==> config.mk <==
export PLATFORM = ihp-sg13g2
export DESIGN_NAME = freq_meter
export DESIGN_NICKNAME = d
export VERILOG_FILES = /design/src/rtl/freq_meter_pkg.sv /design/src/rtl/freq_meter_sync_edge.sv /design/src/rtl/freq_meter.sv
export SDC_FILE = /design/constraint.sdc
export NUM_CORES = 1
export LEC_CHECK = 0
export ABC_AREA = 1
export BUFFER_PORTS_ARGS = -buffer_cell sg13g2_buf_2
export CORE_MARGIN = 22
export CORE_UTILIZATION = 38
export DETAILED_ROUTE_END_ITERATION = 8
export PLACE_DENSITY = 0.57
export SETUP_SLACK_MARGIN = 0.5
export SLEW_MARGIN = 0
export SYNTH_ARGS = -nofsm -noshare
export SYNTH_HDL_FRONTEND = slang
export SYNTH_SLANG_ARGS = --single-unit
==> constraint.sdc <==
create_clock -name clk -period 1.4 [get_ports clk]
set_input_delay 0.21 -clock clk [delete_from_list [all_inputs] [get_ports clk]]
set_output_delay 0.21 -clock clk [all_outputs]
set_load 0.05 [all_outputs]
==> src/rtl/freq_meter_pkg.sv <==
// Shared types and widths for the frequency meter.
package freq_meter_pkg;

  localparam int FREQ_W = 20;
  localparam int CNT_W  = 26;

  localparam logic [FREQ_W-1:0] FREQ_MAX = '1;
  localparam logic [CNT_W-1:0]  CNT_MAX  = '1;

  typedef enum logic [1:0] {
    IDLE  = 2'd0,
    ARMED = 2'd1,
    GATE  = 2'd2
  } state_t;

  // Increment that sticks at the all-ones value instead of wrapping.
  function automatic logic [CNT_W-1:0] cnt_sat_inc(input logic [CNT_W-1:0] v);
    return (v == CNT_MAX) ? v : v + CNT_W'(1);
  endfunction

endpackage

==> src/rtl/freq_meter_sync_edge.sv <==
// Two-flop synchronizer for an asynchronous input plus a rising-edge
// detector on the synchronized value.
module sync_edge_detect (
  input  logic clk,
  input  logic rst,
  input  logic d,
  output logic rise
);

  logic meta_q;
  logic sync_q;
  logic prev_q;

  // Shift the input through the synchronizer and keep one cycle of history.
  always_ff @(posedge clk) begin
    if (!rst) begin
      meta_q <= 1'b0;
      sync_q <= 1'b0;
      prev_q <= 1'b0;
    end else begin
      // NOTE: non-blocking assignments make each flop take the pre-edge value
      // of its predecessor, so the chain advances exactly one stage per clock.
      meta_q <= d;
      sync_q <= meta_q;
      prev_q <= sync_q;
    end
  end

  assign rise = sync_q & ~prev_q;

endmodule

==> src/rtl/freq_meter.sv <==
// Gated frequency meter: after a start request it waits for the first edge of
// sig_in, then counts rising edges over GATE_CYCLES clocks and publishes the
// count on freq with a one-cycle freq_valid pulse.
// Optional build macro FREQ_METER_PERIOD_EN adds a period output holding the
// clk-cycle distance between the two most recent edges seen during the gate.
module freq_meter
  import freq_meter_pkg::*;
#(
  parameter int CLK_HZ      = 50000000,
  parameter int GATE_CYCLES = CLK_HZ
) (
  input  logic              clk,
  input  logic              rst,
  input  logic              sig_in,
  input  logic              start,
  output logic              busy,
  output logic [FREQ_W-1:0] freq,
  output logic              freq_valid,
  output logic              overflow
`ifdef FREQ_METER_PERIOD_EN
  ,
  output logic [CNT_W-1:0]  period
`endif
);

  // Value of the gate counter in the last cycle of a window.
  localparam logic [CNT_W-1:0] GATE_LAST = CNT_W'(GATE_CYCLES - 1);

  state_t              state;
  state_t              state_nxt;
  logic [CNT_W-1:0]    gate_cnt;
  logic [FREQ_W-1:0]   edge_cnt;
  logic [FREQ_W-1:0]   edge_nxt;
  logic                sat;
  logic                sat_nxt;
  logic                rise;
  logic                gate_last;
  logic                done;
  logic                timeout;

  sync_edge_detect u_sync (
    .clk  (clk),
    .rst  (rst),
    .d    (sig_in),
    .rise (rise)
  );

  assign gate_last = (gate_cnt == GATE_LAST);

  // Edge count including this cycle's edge, pinned at full scale.
  always_comb begin
    edge_nxt = edge_cnt;
    sat_nxt  = sat;
    if (rise) begin
      if (edge_cnt == FREQ_MAX) sat_nxt  = 1'b1;
      else                      edge_nxt = edge_cnt + FREQ_W'(1);
    end
  end

  // State register.
  always_ff @(posedge clk) begin
    if (!rst) state <= IDLE;
    else      state <= state_nxt;
  end

  // Next-state decode and per-state control strobes.
  always_comb begin
    // NOTE: every output gets a default before the case so no path leaves a
    // variable unassigned, which would otherwise infer a latch.
    state_nxt = state;
    busy      = 1'b0;
    done      = 1'b0;
    timeout   = 1'b0;
    case (state)
      IDLE: begin
        if (start) state_nxt = ARMED;
      end
      ARMED: begin
        busy = 1'b1;
        if (rise) begin
          state_nxt = GATE;
        end else if (gate_last) begin
          state_nxt = IDLE;
          timeout   = 1'b1;
        end
      end
      GATE: begin
        busy = 1'b1;
        if (gate_last) begin
          state_nxt = IDLE;
          done      = 1'b1;
        end
      end
      default: state_nxt = IDLE;
    endcase
  end

  // Gate/edge counters and the published result.
  always_ff @(posedge clk) begin
    if (!rst) begin
      gate_cnt   <= '0;
      edge_cnt   <= '0;
      sat        <= 1'b0;
      freq       <= '0;
      overflow   <= 1'b0;
      freq_valid <= 1'b0;
    end else begin
      freq_valid <= done | timeout;
      case (state)
        IDLE: begin
          gate_cnt <= '0;
        end
        ARMED: begin
          // The arming edge (t0) restarts the window and is not counted.
          if (rise) begin
            gate_cnt <= '0;
            edge_cnt <= '0;
            sat      <= 1'b0;
          end else begin
            gate_cnt <= gate_cnt + CNT_W'(1);
          end
        end
        GATE: begin
          gate_cnt <= gate_cnt + CNT_W'(1);
          edge_cnt <= edge_nxt;
          sat      <= sat_nxt;
        end
        default: gate_cnt <= '0;
      endcase
      if (done) begin
        freq     <= edge_nxt;
        overflow <= sat_nxt;
      end else if (timeout) begin
        freq     <= '0;
        overflow <= 1'b0;
      end
    end
  end

`ifdef FREQ_METER_PERIOD_EN
  logic [CNT_W-1:0] since_edge;

  // Cycles since the last detected edge; captured into period on gate edges.
  always_ff @(posedge clk) begin
    if (!rst) begin
      since_edge <= '0;
      period     <= '0;
    end else begin
      if (rise) since_edge <= CNT_W'(1);
      else      since_edge <= cnt_sat_inc(since_edge);
      if (rise && state == GATE) period <= since_edge;
    end
  end
`endif

endmodule

# Word-level counts from Yosys, hierarchy flattened
# Index checks and enable logic that the tools add are counted.
op_classes:
  muxes: 23
  shift: 0
  div: 0
  n_bitwise: 3
  n_addsub: 2
  mul: 0
  magnitude_cmp: 0
  n_eq_ne: 6
  n_reduce_logical: 5
ops:
  columns: ["operator", "n"]
  rows:
  - ["$mux 20", 5]
  - ["$pmux 26 s2", 1]
  - ["$pmux 20 s2", 1]
  - ["$add 26x1->26 const B", 1]
  - ["$eq 26x26->1 const B", 1]
  - ["$mux 26", 1]
  - ["$add 20x1->20 const B", 1]
  - ["$eq 20x20->1 const B", 1]
  - ["$mux 1", 10]
  - ["$mux 2", 3]
  - ["$pmux 2 s3", 1]
  - ["$ne 2x2->1 const B", 2]
  - ["$reduce_bool 2->1", 2]
  - ["$eq 2x1->1 const B", 1]
  - ["$eq 2x2->1 const B", 1]
  - ["$logic_not 2->1", 1]
  - ["$pmux 1 s2", 1]
  - ["$reduce_and 2->1", 1]
  - ["$reduce_or 2->1", 1]
  - ["$and 1x1->1", 1]
  - ["$not 1->1", 1]
  - ["$or 1x1->1", 1]
totals:
  register_bits: 74
  latch_bits: 0
  inputBits: 4
  ram_bits: 0
  n_memories: 0
  rom_bits: 0
  elab_cells: 49

# Longest topological paths before layout
# Gate-level depths: netlist of the first run.
logic_depth:
  ltp_word: 6
  mapped_depth: 13
  mapped_depth_nobuf: 13

# By module
# Synthesis of the first run repeated with hierarchy kept, for this count alone.
unflattened:
  cells_unflattened: 438
  hier_area_um2: 6620.7
by_module_without_submodules:
  columns: ["module", "seq_area_each_um2", "cells_per_inst", "n_inst", "area_per_inst_um2"]
  rows:
  - ["freq_meter", 3478.2, 426, 1, 6395.7]
  - ["sync_edge_detect", 147.0, 12, 1, 225.0]

# Least setup slack after synthesis of the first run
# OpenSTA, ideal clock, no wires.
synth_timing:
  path_type: "register to register"
  from: "reg gate_cnt[0]"
  to: "reg gate_cnt[23]"
  n_path_buf: 0
  setup_time_ns: 0.118
  path_slack_ns: 0.047
  synth_period_minus_slack_ns: 1.353
  arrival_time_ns: 1.235
  path_stages_with_launch: 14
  cell_sequence: "dfrbpq_1 -> nand2_2 -> nor3_2 -> nand2_2 -> nor2b_2 -> nand2_2 -> nor3_2 -> nand3_1 -> nor2b_2 -> inv_2 -> nor2_2 -> nand2b_2 -> nand2_1 -> nor2_1"
synth_between:
  elab_chain_cells: 3
synth_lines:
  columns: ["item", "line_no", "rtl"]
  rows:
  - ["from (decl)", "freq_meter.sv:31", "logic [CNT_W-1:0] gate_cnt;"]
  - ["from (signal assigned)", "freq_meter.sv:120", "gate_cnt <= gate_cnt + CNT_W'(1);"]
  - ["from (signal assigned)", "freq_meter.sv:124", "gate_cnt <= gate_cnt + CNT_W'(1);"]
  - ["$add 26x1->26 *", "freq_meter.sv:120, freq_meter.sv:124", null]
  - ["$mux 26", "freq_meter.sv:115", "if (rise) begin"]
  - ["$pmux 26 s2 *", "freq_meter.sv:109", "case (state)"]
# Mark *: on every way between the ends. The rest lies on a longest branch, timed or not.
# A chain may end at the register's enable or synchronous reset.

# Worst setup path after layout of the first run
layout_timing:
  from: "reg gate_cnt[17]"
  to: "reg overflow"
layout_between:
  elab_chain_cells: 5
  elab_cells_between_ends: 7
layout_lines:
  columns: ["item", "line_no", "rtl"]
  rows:
  - ["$eq 26x26->1 *", "freq_meter.sv:48", "assign gate_last = (gate_cnt == GATE_LAST);"]
  - ["$mux 1 *", "freq_meter.sv:82, freq_meter.sv:89", null]
  - ["$mux 1", "freq_meter.sv:80", "if (rise) begin"]
  - ["$mux 1", "freq_meter.sv:74", "case (state)"]
  - ["$reduce_bool 2->1 (no source line)", null, null]
  - ["to (signal assigned)", "freq_meter.sv:132", "overflow <= sat_nxt;"]
  - ["to (decl)", "freq_meter.sv:19", "output logic overflow"]
# Marked as above.

==> flow_summary.toml, run 1 <==
[outcome]
outcome = "complete, but fails checks"
violations = "max-fanout violations"

[worst_hold_path]
min_path_cells = 3
hold_start = "sig_in"
hold_path_class = "in -> reg"

[synthesis]
synth_cells = 454
yosys_warnings = 1
ys_types = 26
syn_area_um2 = 6760
synth_area_per_cell_um2 = 14.9
yosysSeqAreaShare_pct = 53.6
synthFlopType = "dfrbpq_1"
ys_ff_latch = 74

[power]
pwr-share-clk_pct = 33.9
p_leak_nw = 524
swShare_pct = 15.5
total_power_mw = 4.54
p_int_mw = 3.83
p_sw_uw = 706
irDropWorstVdd_v = 0.00593
pwr_density_cell_nw_per_um2 = 447
comb_power_share_pct = 2.7
power_frac_seq_pct = 63.4

[route]
drt-initial-drc-count = 150
wl_metal4_um = 435
viasPerCell = 5.20
wl_metal3_um = 5340
vias = 3581
drtPass1Iterations = 4
drc = 0
drtAntennaViolNets = 0
wirelength_um = 14100
wire_per_inst_um = 20.5
wl_metal2_um = 8360

[setup_path]
r2r-end = "overflow$_SDFFE_PN0P_"
crit_end = "overflow$_SDFFE_PN0P_"
cp.arrival_ns = 1.61
worstPathMaxFanout = 8
rr_worst_depth = 9
startpoint_type = "flop"
cp-end-kind = "flop"
crit_type = "reg -> reg"
startpoint = "gate_cnt[17]$_SDFF_PN0_"
reg2reg_setup_slack_ns = 0.001
r2r_start = "gate_cnt[17]$_SDFF_PN0_"
required_ns = 1.61

[clock_tree]
cts_hold_buffers = 0
clk_pin_slew_worst_paths_ns = 0.03
clk_latency_ns = 0.33
cts_made_buffers = 17
h-tree-depth = 4
root_buffer = "buf_4"
clk_path_buf_depth = 2
cts_tree = "built"
clock_sinks = 74

[timing]
slew_viol_final = 0
hold_viol = 0
finalCritPeriodShare_pct = 99.9
tns_ns = 0
holdWs_ns = 0.0266
max_freq_mhz = 715
period_minus_slack_ns = 1.40
finalSetupViolCount = 0
rsz0062_at_grt = "true"
drv_fanout = 1
slew_headroom_pct = 90.6
tightest_slew_ns = 0.236
skew_ns = 0.00601

[placement]
postPlaceCellArea_um2 = 8040
io_buffer_count = 26
globalplace.congestion = 0.457
dp_hpwl_um = 9330

[floorplan]
rows = 35
nWellTaps = 0
die-area_um2 = 31500
fp.coreArea_um2 = 17600
initial_core_util_pct = 38.4
dieWidth_um = 177
die_y_um = 177
pin_count = 27

[grt]
grt_overflow_total = 0
grt_start_max_net_pins = 17
grt_usage_pct = 5.97
busiest_layer = "Metal2"
grt_antenna_before_repair = 0
grt_pass1_wl_um = 21500
grt_pass1_vias = 3568
use_metal2_pct = 16.0
grt_use_metal4_pct = 0.116
grtUsagemetal3_pct = 8.68

[finish]
multiInputGateArea_um2 = 3380
fin_util_pct = 57.7
final_area_um2 = 10200
mostFrequentLayoutCells = "88 x buf_1, 74 x tiehi, 50 x buf_8"
layout_commonest_cell = "buf_1"
fillers = 977
drive_above_1_share_pct = 40.6
seqCellArea_um2 = 3690
layout-area-overhead-vs-synth_pct = 50.2
nets = 683
num_antenna_cells = 0

[run]
maxCapViolCount = 0
power by group through the flow:
stage	clock network (mW)	registers (mW)	logic, mW
floorplan	0	2.90	0.0662
global placement	0	2.90	0.0871
detailed placement	0	2.90	0.0873
CTS	1.59	2.87	0.0955
global route	1.68	2.87	0.137
finish	1.54	2.88	0.124
metrics by stage:
stage,setup slack [ns],cells
2_1_floorplan,0.0571,527
3_3_place_gp,-0.0298,589
3_5_place_dp,-0.0707,589
4_1_cts,0.0350,660
5_1_grt,-0.105,689
6_report,0.00119,689
final cells by class:
class / instances / area share [%]
multi-input combinational: 313 / 33.2
tie: 74 / 5.29
inverter: 57 / 3.73
sequential: 74 / 36.3
clock inverter: 6 / 0.322
timing repair buffer: 142 / 16.8
clock buffer: 23 / 4.29
worst min-delay path by stage:
stage / endpoint
final: u_sync.meta_q$_SDFF_PN0_
after global routing: u_sync.meta_q$_SDFF_PN0_
after CTS: u_sync.meta_q$_SDFF_PN0_
after detailed placement: u_sync.sync_q$_SDFF_PN0_
after global placement: u_sync.sync_q$_SDFF_PN0_
after floorplan: u_sync.sync_q$_SDFF_PN0_
registers in the layout, indices dropped and copies added, names as in the netlist, 2 cells and up:
register / count
state: 2
freq: 20
edge_cnt: 20
gate_cnt: 26
routing by layer:
metal / up-vias / share of wire [%]
Metal5: - / 0
Metal4: 0 / 3.1
Metal3: 81 / 38
Metal2: 1572 / 59
Metal1: 1928 / -
cells in the mapped netlist (all sizes together), types with 6 or more instances:
master,number,area (um2)
a21oi,60,544
buf,9,72.6
dfrbpq,74,3630
inv,57,319
nand2,85,631
nand2b,11,105
nand3,18,163
nor2,60,454
nor2b,6,61.7
nor3,31,303
o21ai,18,163
xnor2,10,145
critical path, stage by stage (launching register included):
cell,delay [ns]
dfrbpq_1,0.22
nand4_1,0.20
nor4_2,0.19
buf_1,0.11
nand3_1,0.08
nor2_1,0.12
buf_8,0.12
buf_1,0.09
nand2b_1,0.08
a21oi_2,0.06
logic make-up after synthesis:
kind of cell | count (synthesis) | synth area share (%)
AO/OA/AOI/OAI | 78 | 10.5
buffers and inverters | 66 | 5.80
flip-flops | 74 | 53.6
XOR/XNOR | 14 | 3.01
AND/OR/NAND/NOR | 221 | 27.0
other | 1 | 0.107
what timing repair did:
item / in CTS / in global routing
setup buffers: 42 / 29
setup endpoints to repair: 91 / 92
gates resized for setup: 87 / 141
pin swaps: 42 / 54
Power figures use the tool's default switching activity.
==> run 2, diff against run 1 <==
--- a/config.mk
+++ b/config.mk
@@ -10,4 +10,5 @@
 export CORE_MARGIN = 22
 export CORE_UTILIZATION = 38
+export CTS_CLUSTER_SIZE = 4
 export DETAILED_ROUTE_END_ITERATION = 8
 export PLACE_DENSITY = 0.57
==> constraint.sdc (replaced) <==
create_clock -name clk -period 1.4 [get_ports clk]
set_input_delay 0.21 -clock clk [delete_from_list [all_inputs] [get_ports clk]]
set_output_delay 0.21 -clock clk [all_outputs]
set_load 0.005 [all_outputs]
==> flow_summary.toml, run 2 (synthesized netlist as in run 1, its figures left out) <==
[route]
drtAntennaViolNets = 0
vias = 3576
drtPass1Iterations = 4
wire_per_inst_um = 20.2
wirelength_um = 14300
viasPerCell = 5.05
drt-initial-drc-count = 170
drc = 0

[setup_path]
startpoint_type = "flop"
rr_worst_depth = 15
cp-end-kind = "flop"
path_buf_inv = 9
required_ns = 1.59
crit_slowest_cell = "dfrbpq_2"
cp.arrival_ns = 1.60
crit_cells = 15
path_delay_family = "buffers and inverters"
crit_type = "reg -> reg"
path_cells = "nand2_2, nor3_2, nand2_2, nor2b_2, buf_1, buf_1, buf_2, buf_2, buf_1, buf_1, buf_1, buf_1, buf_2, nor2_2, nor3_2"
crit_path_frequent_cell = "buf_1"
slowest_delay_ns = 0.19
worstPathMaxFanout = 2

[timing]
layout_setup_ws_ns = -0.00308
period_minus_slack_ns = 1.40
slew_headroom_pct = 89.2
hold_viol = 0
finalCritPeriodShare_pct = 100
slew_viol_final = 0
skew_ns = 0.00810
tns_ns = -0.00308
finalSetupViolCount = 1
rsz0062_at_grt = "true"
drv_fanout = 1
max_freq_mhz = 713
tightest_slew_ns = 0.270

[clock_tree]
clk_latency_ns = 0.33
clk_path_buf_depth = 2
h-tree-depth = 4
clk_pin_slew_worst_paths_ns = 0.03
root_buffer = "buf_4"
clock_sinks = 74
cts_tree = "built"
cts_made_buffers = 17

[floorplan]
die-area_um2 = 31500
pin_count = 27
die_y_um = 177
rows = 35
dieWidth_um = 177
fp.coreArea_um2 = 17600
initial_core_util_pct = 38.4
nWellTaps = 0

[finish]
instances_no_fill = 708
top_register = "gate_cnt"
drive_above_1_share_pct = 35.7
mostFrequentLayoutCells = "107 x buf_1, 74 x tiehi, 55 x dfrbpq_1"
nets = 703
layout-area-overhead-vs-synth_pct = 46.0
final_area_um2 = 9870
fin_util_pct = 56.1
reg.largest.list = "gate_cnt (26), edge_cnt (20), freq (20)"
largest_register_ffs = 26
num_antenna_cells = 0
layout_commonest_cell = "buf_1"

[run]
maxCapViolCount = 0

[power]
comb_power_share_pct = 2.5
p_sw_uw = 711
pwr-share-clk_pct = 34.0
irDropWorstVdd_v = 0.00488
p_int_mw = 3.82
pwr_density_cell_nw_per_um2 = 459
power_frac_seq_pct = 63.5
swShare_pct = 15.7
p_leak_nw = 523

[placement]
postPlaceCellArea_um2 = 7990
place_ws_ns = 0.0352
globalplace.congestion = 0.462
dpl.cell_count = 581
dp_hpwl_um = 9140
io_buffer_count = 26

[grt]
grt_usage_pct = 6.07
grt_pass1_vias = 3661
grt_pass1_wl_um = 21900
grt_start_max_net_pins = 17
grt_overflow_total = 0
grt_antenna_before_repair = 0

[worst_hold_path]
min_path_cells = 3
hold_path_class = "in -> reg"

[outcome]
outcome = "complete, but fails checks"
violations = "max-fanout violations, negative setup slack"
==> run 2: repair_timing <==
action,in CTS,in global routing
hold endpoints to repair,0,1
pin swaps,37,43
endpoints found under the setup margin,72,72
hold buffers,0,1
gates resized for setup,72,73
setup buffers,78,20
==> run 2: power groups by stage <==
stage,logic (mW),registers (mW),clock network [mW]
floorplan,0.0615,2.90,0
global placement,0.0812,2.90,0
detailed placement,0.0822,2.90,0
CTS,0.0882,2.87,1.57
global route,0.126,2.87,1.67
finish,0.113,2.87,1.54
==> run 2: cell type report <==
| type | count | area (um2) |
|---|---|---|
| clock buffers | 22 | 428 |
| clock inverters | 6 | 32.7 |
| fillers | 1023 | 7720 |
| inverters | 57 | 386 |
| multi-input cells | 313 | 3340 |
| flip-flops and latches | 74 | 3660 |
| tie cells | 74 | 537 |
| repair buffers | 162 | 1490 |
==> run 2: layer usage <==
| layer | global-route usage (%) | wire (um) |
|---|---|---|
| Metal5 | 0 | 0 |
| Metal4 | 0.349 | 561 |
| Metal3 | 8.57 | 5340 |
| Metal2 | 16.4 | 8380 |
==> run 2: path summary, 6_finish.rpt <==
check,from,to,slack (ns)
worst max-delay path,gate_cnt[1]$_SDFF_PN0_,gate_cnt[6]$_SDFF_PN0_,-0.003
worst min register to register,u_sync.meta_q$_SDFF_PN0_,u_sync.sync_q$_SDFF_PN0_,0.26
worst min-delay path,rst,u_sync.meta_q$_SDFF_PN0_,0.07
worst max register to register,gate_cnt[1]$_SDFF_PN0_,gate_cnt[6]$_SDFF_PN0_,-0.003
==> run 2: metrics by stage <==
step                total power, mW  hold WS (ns)
finish                         4.53        0.0737
global route                   4.67        0.0546
CTS                            4.53        0.0149
detailed placement             2.99         0.250
global placement               2.98         0.250
floorplan                      2.96         0.239
==> run 2: worst register-to-register path, delay by kind of cell (launching register included) <==
kind                   cells  stage delay [ns]
buffers and inverters      9             0.63
flip-flops                 1             0.19
AND/OR/NAND/NOR            6             0.45
==> run 3, diff against run 2 <==
Settings changed: SYNTH_HIERARCHICAL from default to 1.
==> flow_summary.toml, run 3 <==
[outcome]
outcome = "complete, but fails checks"
violations = "max-fanout violations, negative setup slack"

[setup_path]
cp-end-kind = "flop"
worstPathMaxFanout = 3
cp.arrival_ns = 1.78
startpoint_type = "flop"
crit_type = "reg -> reg"
required_ns = 1.62

[timing]
period_minus_slack_ns = 1.56
drv_fanout = 1
rsz0062_at_grt = "true"
hold_viol = 0
tns_ns = -1.33
max_freq_mhz = 640
layout_setup_ws_ns = -0.163
slew_headroom_pct = 90.6
skew_ns = 0.00499
finalCritPeriodShare_pct = 112
finalSetupViolCount = 14
tightest_slew_ns = 0.235
slew_viol_final = 0

[synthesis]
synth_area_leader_cell = "dfrbpq_1"
syn_area_um2 = 6620
synth_top_area_share_pct = 54.8
synthSimpleGateAreaFrac_pct = 25.5
synth_cells = 438
muxShareOfSynthArea_pct = 0
synth_commonest_cells = "74 x dfrbpq_1, 73 x nand2_1, 60 x a21oi_1"
synthFlopType = "dfrbpq_1"
yosysSeqAreaShare_pct = 54.8
ys_ff_latch = 74
ys_top_cells_by_area = "dfrbpq_1 55%, a21oi_1 8.2%, nand2_1 8.0%"
synth_most_common_cell = "dfrbpq_1"
synth_compound_area_share_pct = 10.5
ys_types = 23
synth_area_per_cell_um2 = 15.1
synth_xor_area_share_pct = 2.63
yosys_warnings = 4
synth_comb_area_leader = "simple AND/OR/NAND/NOR gates"

[grt]
grt_pass1_vias = 3392
grt_antenna_before_repair = 0
grt_overflow_total = 0
grt_start_max_net_pins = 17
grt_usage_pct = 5.60
grt_pass1_wl_um = 20000
use_metal2_pct = 14.9
grtUsagemetal3_pct = 8.15
busiest_layer = "Metal2"
grt_use_metal4_pct = 0.147

[worst_hold_path]
hold_path_class = "in -> reg"

[finish]
largest_register_ffs = 26
mostFrequentLayoutCells = "109 x buf_1, 74 x tiehi, 58 x dfrbpq_1"
final_area_um2 = 9710
drive_above_1_share_pct = 36.2
nets = 682
layout-area-overhead-vs-synth_pct = 46.6
fillers = 941
layout_commonest_cell = "buf_1"
reg.largest.list = "gate_cnt (26), edge_cnt (20), freq (20)"
num_antenna_cells = 0
top_register = "gate_cnt"

[placement]
globalplace.congestion = 0.502
dp_hpwl_um = 8650
postPlaceCellArea_um2 = 8010
io_buffer_count = 26

[floorplan]
nWellTaps = 0
die-area_um2 = 31000
initial_core_util_pct = 39.2
dieWidth_um = 176
pin_count = 27
fp.coreArea_um2 = 16900
die_y_um = 176
rows = 34

[run]
maxCapViolCount = 0

[route]
drtAntennaViolNets = 0
vias = 3361
drc = 0
wirelength_um = 12700
viasPerCell = 4.89
wire_per_inst_um = 18.5
drt-initial-drc-count = 146
drtPass1Iterations = 4

[clock_tree]
h-tree-depth = 4
clk_path_buf_depth = 2
cts_tree = "built"
clock_sinks = 74
clk_latency_ns = 0.34
clk_pin_slew_worst_paths_ns = 0.03
cts_made_buffers = 17
root_buffer = "buf_4"

[power]
total_power_mw = 4.55
irDropWorstVdd_v = 0.00864
p_leak_nw = 498
pwr_density_cell_nw_per_um2 = 469
run 3: changes by cell type after synthesis, moves of 3 or more:
cell | before | now
nor2_1 | 55 | 46
nand2_1 | 81 | 73
nand3_1 | 18 | 10
buf_1 | 8 | 13
o21ai_1 | 18 | 14
inv_1 | 54 | 57
nor2b_1 | 4 | 7
nor4_1 | 3 | 6
run 3: through the flow:
stage | util (%) | std cells | hold WS (ns) | worst slack, ns
6_report | 57.4 | 688 | 0.111 | -0.163
4_1_cts | 55.3 | 669 | 0.0107 | -0.148
3_3_place_gp | 47.4 | 581 | 0.245 | -0.0783
3_5_place_dp | 47.4 | 581 | 0.249 | -0.161
5_1_grt | 57.4 | 688 | 0.0983 | -0.353
2_1_floorplan | - | 510 | 0.240 | -0.313
run 3: critical path, stage by stage, from the launching register on:
cell,delay [ns]
dfrbpq_1,0.19
nand2_2,0.06
nor3_2,0.08
nand4_1,0.15
nor3_2,0.11
nand4_1,0.18
buf_1,0.12
buf_2,0.07
buf_1,0.06
buf_1,0.06
buf_1,0.06
buf_2,0.09
nor2_2,0.08
buf_1,0.09
nor3_2,0.04
run 3: layout make-up:
type	count	area [um2]	area share, %
Clock inverter	6	32.7	0.336
Inverter	60	401	4.13
Clock buffer	23	435	4.49
Tie cell	74	537	5.53
Sequential cell	74	3650	37.6
Timing Repair Buffer	162	1540	15.9
Multi-Input combinational cell	289	3110	32.0
run 3: path summary, 6_finish.rpt:
kind	start	to	slack (ns)	cells after the start
setup / recovery	gate_cnt[1]$_SDFF_PN0_	gate_cnt[13]$_SDFF_PN0_	-0.16	14
hold / removal	start	state[0]$_SDFFE_PN0P_	0.11	3
setup reg to reg	gate_cnt[1]$_SDFF_PN0_	gate_cnt[13]$_SDFF_PN0_	-0.16	14
hold reg to reg	u_sync/meta_q$_SDFF_PN0_	u_sync/sync_q$_SDFF_PN0_	0.26	2
run 3: logic make-up after synthesis:
logic type,after synthesis
compound gates,76
xor+xnor,12
simple gates,201
buf+inv,73
flops,74
other cells,2
run 3: per-layer routing:
| layer | wire length [um] | part of all wire [%] |
|---|---|---|
| Metal4 | 186 | 1.5 |
| Metal5 | 0 | 0 |
| Metal2 | 7600 | 60 |
| Metal3 | 4940 | 39 |
run 3: where the power goes:
| part | switching [mW] | internal (mW) |
|---|---|---|
| Combinational | 0.102 | 0.0501 |
| Sequential | 0.00379 | 2.87 |
| Clock | 0.603 | 0.922 |
run 3: repair_timing:
item / CTS / global route
endpoints found under the hold margin: 0 / 1
endpoints found under the setup margin: 70 / 73
gates resized for setup: 94 / 47
hold buffers: 0 / 1
pin swaps: 45 / 35
setup buffers: 59 / 18
